[src/rtl/mul_div_unit.sv]
// Iterative RV32M multiply/divide unit: shift-add multiply and restoring divide on
// operand magnitudes, one bit per cycle, with signs fixed up on the final cycle.
module mul_div_unit #(
    parameter int WIDTH = 32
) (
    input  logic             iCLK,
    input  logic             iRST,
    input  logic             iStart,
    input  logic [2:0]       iFunct3,
    input  logic [WIDTH-1:0] iA,
    input  logic [WIDTH-1:0] iB,
    output logic             oBusy,
    output logic             oDone,
    output logic [WIDTH-1:0] oResult
);
    localparam int CW = $clog2(WIDTH);

    typedef enum logic [1:0] {IDLE, CALC, DONE} state_t;

    state_t             state;
    logic [CW-1:0]      cnt;
    logic [2:0]         funct;
    logic               fast, negMain, negRem;
    logic [WIDTH-1:0]   opnd, fastRes;
    logic [2*WIDTH-1:0] acc;

    // Operand decode on the request side
    logic             isDiv, aSigned, bSigned, aNeg, bNeg, divZero, divOvf, fastHit;
    logic [WIDTH-1:0] aMag, bMag, fastVal;

    always_comb begin
        isDiv   = iFunct3[2];
        aSigned = isDiv ? ~iFunct3[0] : ~(iFunct3[1] & iFunct3[0]);
        bSigned = isDiv ? ~iFunct3[0] : ~iFunct3[1];
        aNeg    = aSigned & iA[WIDTH-1];
        bNeg    = bSigned & iB[WIDTH-1];
        aMag    = aNeg ? -iA : iA;
        bMag    = bNeg ? -iB : iB;
        divZero = (iB == '0);
        divOvf  = ~iFunct3[0] && (iA == {1'b1, {(WIDTH-1){1'b0}}}) && (iB == '1);
        fastHit = isDiv & (divZero | divOvf);
        if (divZero) fastVal = iFunct3[1] ? iA : '1;
        else         fastVal = iFunct3[1] ? '0 : iA;
    end

    // One iteration of the datapath, plus sign fix-up of the value it produces
    logic [WIDTH:0]     mulSum, shifted, diff;
    logic [2*WIDTH-1:0] mulNext, divNext, stepNext, prodS;
    logic [WIDTH-1:0]   quotS, remS, finalRes;

    always_comb begin
        mulSum   = {1'b0, acc[2*WIDTH-1:WIDTH]} + (acc[0] ? {1'b0, opnd} : '0);
        mulNext  = {mulSum, acc[WIDTH-1:1]};
        shifted  = {acc[2*WIDTH-1:WIDTH], acc[WIDTH-1]};
        diff     = shifted - {1'b0, opnd};
        // A borrow means the trial subtraction failed: keep the shifted remainder
        divNext  = diff[WIDTH] ? {shifted[WIDTH-1:0], acc[WIDTH-2:0], 1'b0}
                               : {diff[WIDTH-1:0],    acc[WIDTH-2:0], 1'b1};
        stepNext = funct[2] ? divNext : mulNext;
        prodS    = negMain ? -stepNext : stepNext;
        quotS    = negMain ? -stepNext[WIDTH-1:0] : stepNext[WIDTH-1:0];
        remS     = negRem  ? -stepNext[2*WIDTH-1:WIDTH] : stepNext[2*WIDTH-1:WIDTH];
        case (funct)
            3'b000:          finalRes = prodS[WIDTH-1:0];
            3'b100, 3'b101:  finalRes = quotS;
            3'b110, 3'b111:  finalRes = remS;
            default:         finalRes = prodS[2*WIDTH-1:WIDTH];
        endcase
    end

    always_ff @(posedge iCLK) begin
        if (iRST) begin
            state   <= IDLE;
            cnt     <= '0;
            funct   <= '0;
            fast    <= 1'b0;
            negMain <= 1'b0;
            negRem  <= 1'b0;
            opnd    <= '0;
            fastRes <= '0;
            acc     <= '0;
            oBusy   <= 1'b0;
            oDone   <= 1'b0;
            oResult <= '0;
        end else begin
            oDone <= 1'b0;
            case (state)
                IDLE, DONE: begin
                    if (iStart) begin
                        funct   <= iFunct3;
                        acc     <= {{WIDTH{1'b0}}, isDiv ? aMag : bMag};
                        opnd    <= isDiv ? bMag : aMag;
                        negMain <= aNeg ^ bNeg;
                        negRem  <= aNeg;
                        fast    <= fastHit;
                        fastRes <= fastVal;
                        cnt     <= '0;
                        state   <= CALC;
                        oBusy   <= 1'b1;
                    end else begin
                        state <= IDLE;
                        oBusy <= 1'b0;
                    end
                end
                CALC: begin
                    if (fast) begin
                        oResult <= fastRes;
                        state   <= DONE;
                        oBusy   <= 1'b0;
                        oDone   <= 1'b1;
                    end else begin
                        acc <= stepNext;
                        cnt <= cnt + 1'b1;
                        if (cnt == CW'(WIDTH-1)) begin
                            oResult <= finalRes;
                            state   <= DONE;
                            oBusy   <= 1'b0;
                            oDone   <= 1'b1;
                        end
                    end
                end
                default: begin
                    state <= IDLE;
                    oBusy <= 1'b0;
                end
            endcase
        end
    end
endmodule

[config.mk]
export PLATFORM = ihp-sg13g2
export DESIGN_NAME = mul_div_unit
export DESIGN_NICKNAME = d
export VERILOG_FILES = /design/src/rtl/mul_div_unit.sv
export SDC_FILE = /design/constraint.sdc
export NUM_CORES = 1
export LEC_CHECK = 0
export BUFFER_PORTS_ARGS = -buffer_cell sg13g2_buf_2
export CAP_MARGIN = 40
export CORE_UTILIZATION = 30
export CTS_BUF_LIST = sg13g2_buf_8 sg13g2_buf_16
export DETAILED_ROUTE_END_ITERATION = 8
export SYNTH_ARGS = -nofsm -noshare
export SYNTH_HDL_FRONTEND = slang
export SYNTH_SLANG_ARGS = --single-unit
[constraint.sdc]
create_clock -name iCLK -period 5.9 [get_ports iCLK]
set_input_delay 0.295 -clock iCLK [delete_from_list [all_inputs] [get_ports iCLK]]
set_output_delay 0.295 -clock iCLK [all_outputs]
set_load 0.01 [all_outputs]
==> impl_metrics.json, run 1 <==
{
  "status": "finished, violations left",
  "violations": "fanout limit",
  "wirelength_um": 97270,
  "ant_nets": 0,
  "min_path_cells": 2,
  "finalSetupTns_ns": 0,
  "p_per_area_nw_per_um2": 113.9,
  "synth_cells": 3065,
  "synth_area_leaders": "dfrbpq_1 23%, o21ai_1 7.4%, a21oi_1 7.4%, buf_1 6.6%, nand2_1 5.9%",
  "p_total_mw": 4.513,
  "syn_area_per_cell_um2": 11.92,
  "drt_pass1_iterations": 7,
  "max_freq_ghz": 0.2361,
  "min_period_over_period": 0.7178,
  "top_layer": "Metal5",
  "io_buffer_count": 103,
  "htree_levels": 5,
  "clock_latency_ns": 0.31,
  "period_needed_ns": 4.235,
  "netlist_area_um2": 36530,
  "drive_above_1_share": 0.05523,
  "setup_viol": 0,
  "vias": 21781,
  "fill_cells": 8145,
  "yosys.area.top_type": "dfrbpq_1",
  "cts_max_path_buffers": 3,
  "fin_area_um2": 39630,
  "critPathMaxFanout": 8,
  "antennaDiodeCount": 0,
  "overflow": 0,
  "finClkSkew_ns": 0.02335,
  "wl_per_cell_um": 29.68,
  "worstPathCellList": "buf_1, buf_1, xnor2_1, nand4_1, nor3_2, and2_1, o21ai_1, a21oi_2, mux2_1, buf_1, buf_1, mux2_1, a22oi_1, and3_1, nand3_1, nor3_1, a21oi_1, xor2_1, a221oi_1, o21ai_1",
  "hold_end": "fastRes[29]",
  "cts_tree": "done",
  "synth_top_cell_area_share": 0.2333,
  "place.gp.congestion": 0.5145,
  "io_pins": 104,
  "rsz0062_at_grt": "false",
  "vdd_drop_max_mv": 6.827,
  "wl_metal2_um": 46240,
  "hold_class": "input port to flop",
  "cpPeakStageDelay_ns": 0.32,
  "drcViolationCount": 0,
  "synth_commonest_cells": "330 x buf_1, 299 x nand2_1, 299 x o21ai_1, 296 x a21oi_1, 294 x nor2_1",
  "grt_usage": 0.08393,
  "setup_slack_ns": 1.665,
  "die_h_um": 384.0,
  "coreArea_um2": 119900,
  "postCtsResizedCells": 0,
  "slew_headroom": 0.7267,
  "worstReg2RegStart": "acc[42]",
  "postCtsSetupBuffers": 0,
  "ys.flop_type": "dfrbpq_1",
  "taps": 0,
  "dr_wl_metal3_um": 45040,
  "hold_start": "iRST",
  "fanout_violations": 1,
  "startpoint_type": "flop",
  "critical_path_class": "flop to flop",
  "r2r_cells": 20,
  "postCtsHoldBufs": 0,
  "rows": 91,
  "grt_pass1_wl_um": 146600,
  "clockRootBuffer": "buf_16",
  "hold_viol_final": 0,
  "dp_hpwl_um": 80990,
  "cts-buffers-inserted": 49,
  "slew_viol_final": 0,
  "place_area_um2": 37330,
  "cp.required_ns": 6.08,
  "area_growth_pct": 8.477,
  "worst_hold_slack_ns": 0.1655,
  "drt_iter0_markers": 1613,
  "pre_cts_slack_ns": 1.733,
  "start_util": 0.3048,
  "synth_cell_types": 40,
  "routed_via_density": 6.647,
  "synth_most_common_cell": "buf_1",
  "maxCapViolCount": 0,
  "slowest_stage": "a22oi_1",
  "worst_slew_pin_slew_ns": 0.6852,
  "antenna_found_initial": 0,
  "critPathArrivalTime_ns": 4.41,
  "crit_top_cell": "buf_1",
  "rrSetupSlack_ns": 1.66,
  "ys_warn_count": 1,
  "r2r-end": "oResult[15]",
  "cp-end-kind": "flop",
  "wl_metal4_um": 5820,
  "ys_seq_area_frac": 0.2333,
  "grt_max_degree": 17,
  "synth-seq-cells": 174,
  "fp.dieW_um": 384.0,
  "p_leak_nw": 5143,
  "numClockSinks": 174,
  "path_clk_slew_ns": 0.02,
  "grt_pass1_vias": 21051,
  "nNetsFinal": 3335,
  "dieArea_um2": 147400
}
per-layer routing:
| metal | vias up | GRT usage |
|---|---|---|
| Metal1 | 10849 | - |
| Metal4 | 17 | 0.003348 |
| Metal2 | 10120 | 0.1969 |
| Metal3 | 795 | 0.1405 |
| Metal5 | - | 0 |
metrics by stage:
step                  util  instances
floorplan                -       3238
global placement    0.3114       3214
detailed placement  0.3114       3214
CTS                 0.3306       3277
global route        0.3306       3277
finish              0.3306       3277
flip-flops by register name, summed over array words and instances (netlist names):
| name | flops |
|---|---|
| negRem | 1 |
| opnd | 32 |
| negMain | 1 |
| acc | 64 |
| state | 2 |
| oResult | 32 |
| funct | 3 |
| fast | 1 |
| fastRes | 32 |
| cnt | 5 |
| oDone | 1 |
cell families after synthesis:
kind of cell | synth area share
xor gates and xnor gates | 0.08264
and+or+nand+nor | 0.3040
other | 0.0001987
AOI/OAI and AO/OA | 0.2232
buffers and inverters | 0.1154
DFF | 0.2333
muxes | 0.04127
layout make-up:
type / count / area (um2) / area share
flip-flops and latches: 174 / 8524 / 0.2151
clock buffers: 49 / 2223 / 0.05608
inverters: 117 / 638.7 / 0.01612
multi-input cells: 2345 / 23790 / 0.6002
repair buffers: 404 / 3119 / 0.07870
clock inverters: 14 / 76.20 / 0.001923
tie cells: 174 / 1263 / 0.03186
layout by cell type, fill, tap and decap left out, types with 2 or more instances in the layout:
cell type	count
a22oi_1	35
nor3_2	7
xor2_1	85
and3_1	20
dfrbpq_1	174
a21o_1	51
nand3b_1	28
nand2_2	2
or3_1	36
xnor2_1	123
or4_1	15
buf_2	103
nor4_1	42
nand4_1	50
nor4_2	9
nor3_1	92
o21ai_1	299
nand3_1	116
a221oi_1	113
buf_16	49
nand2b_1	68
buf_1	301
inv_1	130
nor2_1	294
or2_1	39
nand2_1	299
and4_1	14
and2_1	65
mux2_1	82
a21oi_2	6
tiehi	174
a21oi_1	296
nor2b_1	55
critical path, delay by kind of cell, from the launching register on:
family	cells	cell delay, ns
AOI/OAI and AO/OA	6	1.20
muxes	2	0.44
and+or+nand+nor	6	1.28
buffers and inverters	4	0.74
DFF	1	0.20
xor gates and xnor gates	2	0.25
how the worst max path moves through the flow:
stage / from / end / slack [ns] / depth (start not counted)
after floorplan: opnd[0] / oResult[31] / 2.81 / 24
after global placement: acc[0] / oResult[31] / 1.83 / 22
after detailed placement: acc[0] / oResult[31] / 1.73 / 22
after CTS: acc[0] / oResult[31] / 1.73 / 22
after global routing: acc[0] / oResult[31] / 1.36 / 22
final: acc[42] / oResult[15] / 1.66 / 20
report_power, final:
| part | switching [mW] | internal, mW | total (mW) |
|---|---|---|---|
| logic | 0.705 | 0.382 | 1.09 |
| registers | 0.0418 | 1.68 | 1.73 |
| clock network | 0.485 | 1.21 | 1.70 |
Power figures use the tool's default switching activity.
==> run 2: changes to the inputs <==
- ABC_AREA: default -> 1
- clock period: 5.9 -> 3.6 ns (I/O delays scaled with it)
==> run 2 against run 1 <==
The flow finishes with violations (fanout limit, setup timing). Power up 86%. Sequential power is 64% higher. Synthesized cell count is 8.9% lower. Clock power up 65%. Non-clock buffer count rose by 482. Sequential share of layout area is 0.67 points lower. Die area shrank 12%.
==> impl_metrics.json, run 2 <==
{
  "ys_warn_count": 1,
  "status": "finished, violations left",
  "crit_family": "simple AND/OR/NAND/NOR gates",
  "rsz0062_at_grt": "true",
  "endpoint": "oResult[17]",
  "ys_seq_area_frac": 0.2684,
  "setup_viol": 33,
  "largest_register": "acc",
  "place.gp.congestion": 0.5313,
  "cp.required_ns": 3.80,
  "ant_nets": 0,
  "finalSetupTns_ns": -13.37,
  "htree_levels": 5,
  "cp-end-kind": "flop",
  "io_pins": 104,
  "startpoint_type": "flop",
  "wirelength_um": 95790,
  "synth_area_leaders": "dfrbpq_1 27%, nand2_1 11%, a21oi_1 8.5%, nor2_1 7.1%, o21ai_1 6.7%",
  "rrSetupSlack_ns": -0.49,
  "synth_cells": 2793,
  "numClockSinks": 174,
  "p_per_area_nw_per_um2": 204.8,
  "cts_tree": "done",
  "synth_most_common_cell": "nand2_1",
  "grt_usage": 0.09320,
  "final_cell_mix": "696 x buf_1, 395 x nand2_1, 317 x inv_1",
  "antennaDiodeCount": 0,
  "grt_pass1_wl_um": 141500,
  "drive_above_1_share": 0.1561,
  "clockRootBuffer": "buf_16",
  "worstSetupPathDepth": 46,
  "cts-buffers-inserted": 49,
  "worstReg2RegStart": "acc[32]",
  "synth_cell_types": 38,
  "drt_pass1_iterations": 5,
  "coreArea_um2": 104400,
  "die_h_um": 360.4,
  "fin_cells": 3722,
  "area_growth_pct": 28.91,
  "min_path_cells": 3,
  "grt_max_degree": 17,
  "hold_viol_final": 0,
  "antenna_found_initial": 0,
  "nNetsFinal": 3780,
  "crit_top_cell": "nand2_2",
  "fanout_violations": 1,
  "taps": 0,
  "synth-seq-cells": 174,
  "worst_slew_pin_slew_ns": 0.6810,
  "critPathArrivalTime_ns": 4.29,
  "min_period_over_period": 1.136,
  "setup_slack_ns": -0.4905,
  "largest_reg_flops": 64,
  "mostFrequentLayoutCell": "buf_1",
  "synth_commonest_cells": "469 x nand2_1, 316 x inv_1, 312 x nor2_1, 296 x a21oi_1, 235 x o21ai_1",
  "synth_top_cell_area_share": 0.2684,
  "critPathMaxFanout": 4,
  "io_buffer_count": 103,
  "wl_per_cell_um": 25.74,
  "routed_via_density": 5.781,
  "placed_cells": 3415,
  "maxCapViolCount": 0,
  "slew_viol_final": 0,
  "r2r_cells": 46,
  "drcViolationCount": 0,
  "rows": 85,
  "critical_path_class": "flop to flop",
  "fp.dieW_um": 360.4,
  "ys.flop_type": "dfrbpq_1",
  "p_leak_nw": 4144,
  "slew_headroom": 0.7284,
  "r2r-end": "oResult[17]",
  "slowest_stage": "dfrbpq_2",
  "start_util": 0.3042,
  "cp_num_buf_inv": 5,
  "dp_hpwl_um": 75620,
  "cts_max_path_buffers": 3,
  "netlist_area_um2": 31760,
  "finClkSkew_ns": 0.04523,
  "drt_iter0_markers": 1520,
  "syn_area_per_cell_um2": 11.37,
  "vdd_drop_max_mv": 7.316,
  "dieArea_um2": 129900,
  "period_needed_ns": 4.090,
  "yosys.area.top_type": "dfrbpq_1",
  "cpPeakStageDelay_ns": 0.22,
  "vias": 21518,
  "hold_class": "input port to flop",
  "clock_latency_ns": 0.33,
  "max_freq_ghz": 0.2445,
  "startpoint": "acc[32]",
  "grt_pass1_vias": 20295,
  "violations": "fanout limit, setup timing",
  "path_clk_slew_ns": 0.02,
  "overflow": 0
}
[run 2: cells by family (layout without fill, tap and decap cells)]
family | after synthesis | count (layout) | share of synthesized area
buf+inv | 549 | 1305 | 0.1421
compound gates | 624 | 624 | 0.1898
xor+xnor | 111 | 111 | 0.05073
other cells | 1 | 174 | 0.0002285
flops | 174 | 174 | 0.2684
simple gates | 1334 | 1334 | 0.3487
[run 2: worst register-to-register path: cells and delay by family (launching register included)]
family | cells | stage delay, ns
AO/OA/AOI/OAI | 5 | 0.53
XOR/XNOR | 1 | 0.11
buffers and inverters | 5 | 0.40
flip-flops | 1 | 0.22
AND/OR/NAND/NOR | 35 | 2.74
[run 2: area by class of cell]
cell class	count	area (um2)
fillers	6938	63470
flip-flops and latches	174	8533
clock buffers	49	2223
inverters	356	2083
multi-input cells	2069	19390
clock inverters	14	76.20
tie cells	174	1263
repair buffers	886	7376
[run 2: per-layer routing]
metal / up-vias / track usage / routed length (um)
Metal1: 10822 / - / -
Metal2: 9711 / 0.2174 / 45420
Metal3: 959 / 0.1566 / 43650
Metal4: 26 / 0.004395 / 6491
Metal5: - / 0 / 226
[run 2: power breakdown]
part           internal (mW)  total, mW  switching, mW
Sequential              2.77       2.83         0.0602
Clock                   1.98       2.80          0.815
Combinational           1.15       2.76           1.61
Total                   5.90       8.39           2.48
[run 2: through the flow]
| stage | hold WS (ns) | power (mW) | worst slack (ns) | instance area, um2 | utilization |
|---|---|---|---|---|---|
| 2_1_floorplan | 0.2773 | 4.257 | 0.1106 | 33010 | - |
| 3_3_place_gp | 0.2929 | 4.944 | -0.3676 | 35610 | 0.3411 |
| 3_5_place_dp | 0.2930 | 4.959 | -0.4484 | 35610 | 0.3411 |
| 4_1_cts | 0.05682 | 8.045 | -0.2765 | 39540 | 0.3787 |
| 5_1_grt | 0.003982 | 8.757 | -0.7869 | 40940 | 0.3921 |
| 6_report | 0.09878 | 8.386 | -0.4905 | 40940 | 0.3921 |
[run 2: timing repair]
action                                 in CTS  in global routing
resized for setup                          61                196
setup buffers                             197                101
setup endpoints to repair                  37                 91
hold buffers                                0                  1
endpoints found under the hold margin       0                  3
pin swaps                                  29                 98
[run 2: how the worst min path moves through the flow]
stage / startpoint / to / slack, ns
2_1_floorplan: fastRes[29] / fastRes[29] / 0.28
3_3_place_gp: fastRes[0] / fastRes[0] / 0.29
3_5_place_dp: fastRes[0] / fastRes[0] / 0.29
4_1_cts: iFunct3[1] / funct[1] / 0.06
5_1_grt: iA[24] / fastRes[24] / 0.004
6_report: iFunct3[1] / funct[1] / 0.1
==> run 3: changes to the inputs <==
- ABC_AREA: 1 -> default
==> run 3 against run 2 <==
The run ends with fanout limit unresolved. Clock skew shrank 0.034 ns. Worst hold slack lost 0.022 ns. Sequential cell count is the same. First-iteration DRC count grew 12%. Highest routed layer unchanged.
==> impl_metrics.json, run 3 (same netlist as run 1, synthesis figures left out) <==
{
  "setup_viol": 0,
  "io_pins": 104,
  "cp.required_ns": 3.77,
  "routed_via_density": 6.635,
  "antennaDiodeCount": 0,
  "slew_headroom": 0.8145,
  "taps": 0,
  "slowest_stage": "a221oi_1",
  "status": "finished, violations left",
  "min_path_cells": 2,
  "crit_family": "compound AO/OA/AOI/OAI gates",
  "p_leak_nw": 5118,
  "min_period_over_period": 0.9455,
  "cpPeakStageDelay_ns": 0.31,
  "final_util": 0.3363,
  "max_freq_ghz": 0.2938,
  "r2r-end": "oResult[9]",
  "clock_latency_ns": 0.30,
  "rrSetupSlack_ns": 0.20,
  "cts-buffers-inserted": 49,
  "placed_cells": 3278,
  "r2r_cells": 20,
  "cts_max_path_buffers": 3,
  "drive_above_1_share": 0.06205,
  "critPathMaxFanout": 8,
  "path_clk_slew_ns": 0.03,
  "wirelength_um": 99310,
  "io_buffer_count": 103,
  "fanout_violations": 1,
  "hold_viol_final": 0,
  "cp_num_buf_inv": 4,
  "slew_viol_final": 0,
  "drcViolationCount": 0,
  "violations": "fanout limit",
  "worstReg2RegStart": "opnd[0]",
  "largest_reg_flops": 64,
  "mostFrequentLayoutCell": "buf_1",
  "final_cell_mix": "357 x buf_1, 299 x o21ai_1, 299 x nand2_1",
  "area_growth_pct": 10.35,
  "worstPathCellList": "nor2b_2, a21oi_2, nor4_2, nor4_2, o21ai_1, buf_2, a21oi_2, mux2_1, buf_2, buf_1, mux2_1, a22oi_1, buf_1, nand4_1, or3_1, o21ai_1, o21ai_1, a21o_1, a221oi_1, nor4_1",
  "die_h_um": 384.0,
  "hold_end": "oResult[21]",
  "vias": 22242,
  "numClockSinks": 174,
  "clockRootBuffer": "buf_16",
  "cp-end-kind": "flop",
  "postCtsHoldBufs": 0,
  "maxCapViolCount": 0,
  "period_needed_ns": 3.404,
  "grt_pass1_vias": 21481,
  "crit_top_cell": "o21ai_1",
  "wl_per_cell_um": 29.63,
  "place.gp.congestion": 0.5171,
  "startpoint": "opnd[0]",
  "worst_slew_pin_slew_ns": 0.4650,
  "critPathArrivalTime_ns": 3.57,
  "hold_class": "input port to flop",
  "drt_pass1_iterations": 5,
  "fp.dieW_um": 384.0,
  "p_per_area_nw_per_um2": 185.9,
  "antenna_found_initial": 0,
  "grt_max_degree": 17,
  "dp_hpwl_um": 82770,
  "vdd_drop_max_mv": 8.115,
  "hold_start": "iRST",
  "cts_tree": "done",
  "overflow": 0,
  "drt_iter0_markers": 1703,
  "grt_usage": 0.08557,
  "startpoint_type": "flop",
  "coreArea_um2": 119900,
  "start_util": 0.3048,
  "grt_pass1_wl_um": 149500,
  "htree_levels": 5,
  "dieArea_um2": 147400,
  "largest_register": "acc",
  "rows": 91,
  "ant_nets": 0,
  "fin_cells": 3352,
  "nNetsFinal": 3410,
  "critical_path_class": "flop to flop",
  "finClkSkew_ns": 0.01159
}
## run 3: timing repair
item,4_1_cts,5_1_grt
setup buffers,0,11
gates resized for setup,0,12
endpoints found under the setup margin,0,25
## run 3: worst max-delay path by stage
stage                        endpoint  slack, ns  cells past startpoint
after CTS                 oResult[28]       0.09                     20
after detailed placement  oResult[21]        0.1                     20
after global routing      oResult[21]     -0.004                     20
final                      oResult[9]       0.20                     20
after global placement     oResult[9]       0.17                     19
after floorplan           oResult[31]       0.51                     24
## run 3: cell type report
class                           instances  area, um2
Timing Repair Buffer                  479       3743
Fill cell                            8089      79550
Sequential cell                       174       8526
Clock buffer                           49       2223
Multi-Input combinational cell       2345      23850
Tie cell                              174       1263
Inverter                              117      638.7
Clock inverter                         14      76.20
## run 3: worst reg2reg max path: cells and delay by family, from the launching register on
kind	cells	stage delay [ns]
AOI/OAI and AO/OA	8	1.04
and+or+nand+nor	6	0.98
buffers and inverters	4	0.60
muxes	2	0.41
DFF	1	0.23
## run 3: routing by layer
metal / wire (um) / global-route usage / up-vias
Metal5: 250 / 0.0004612 / -
Metal2: 48670 / 0.2061 / 10431
Metal4: 5167 / 0.001702 / 17
Metal1: - / - / 11003
Metal3: 45230 / 0.1399 / 791
## run 3: per-stage QoR
| stage | total power, mW | hold slack (ns) | worst slack, ns | area (um2) | setup TNS (ns) |
|---|---|---|---|---|---|
| 2_1_floorplan | 4.194 | 0.2821 | 0.5098 | 37790 | 0 |
| 3_3_place_gp | 4.626 | 0.2878 | 0.1727 | 37860 | 0 |
| 5_1_grt | 7.766 | 0.06009 | -0.003936 | 40320 | -0.003936 |
| 4_1_cts | 7.445 | 0.02481 | 0.08756 | 40160 | 0 |
| 6_report | 7.495 | 0.07727 | 0.1962 | 40320 | 0 |
| 3_5_place_dp | 4.639 | 0.2869 | 0.09871 | 37860 | 0 |
## run 3: report_power, final
part | switching, mW | internal [mW]
logic | 1.18 | 0.667
registers | 0.0738 | 2.76
clock network | 0.827 | 1.98
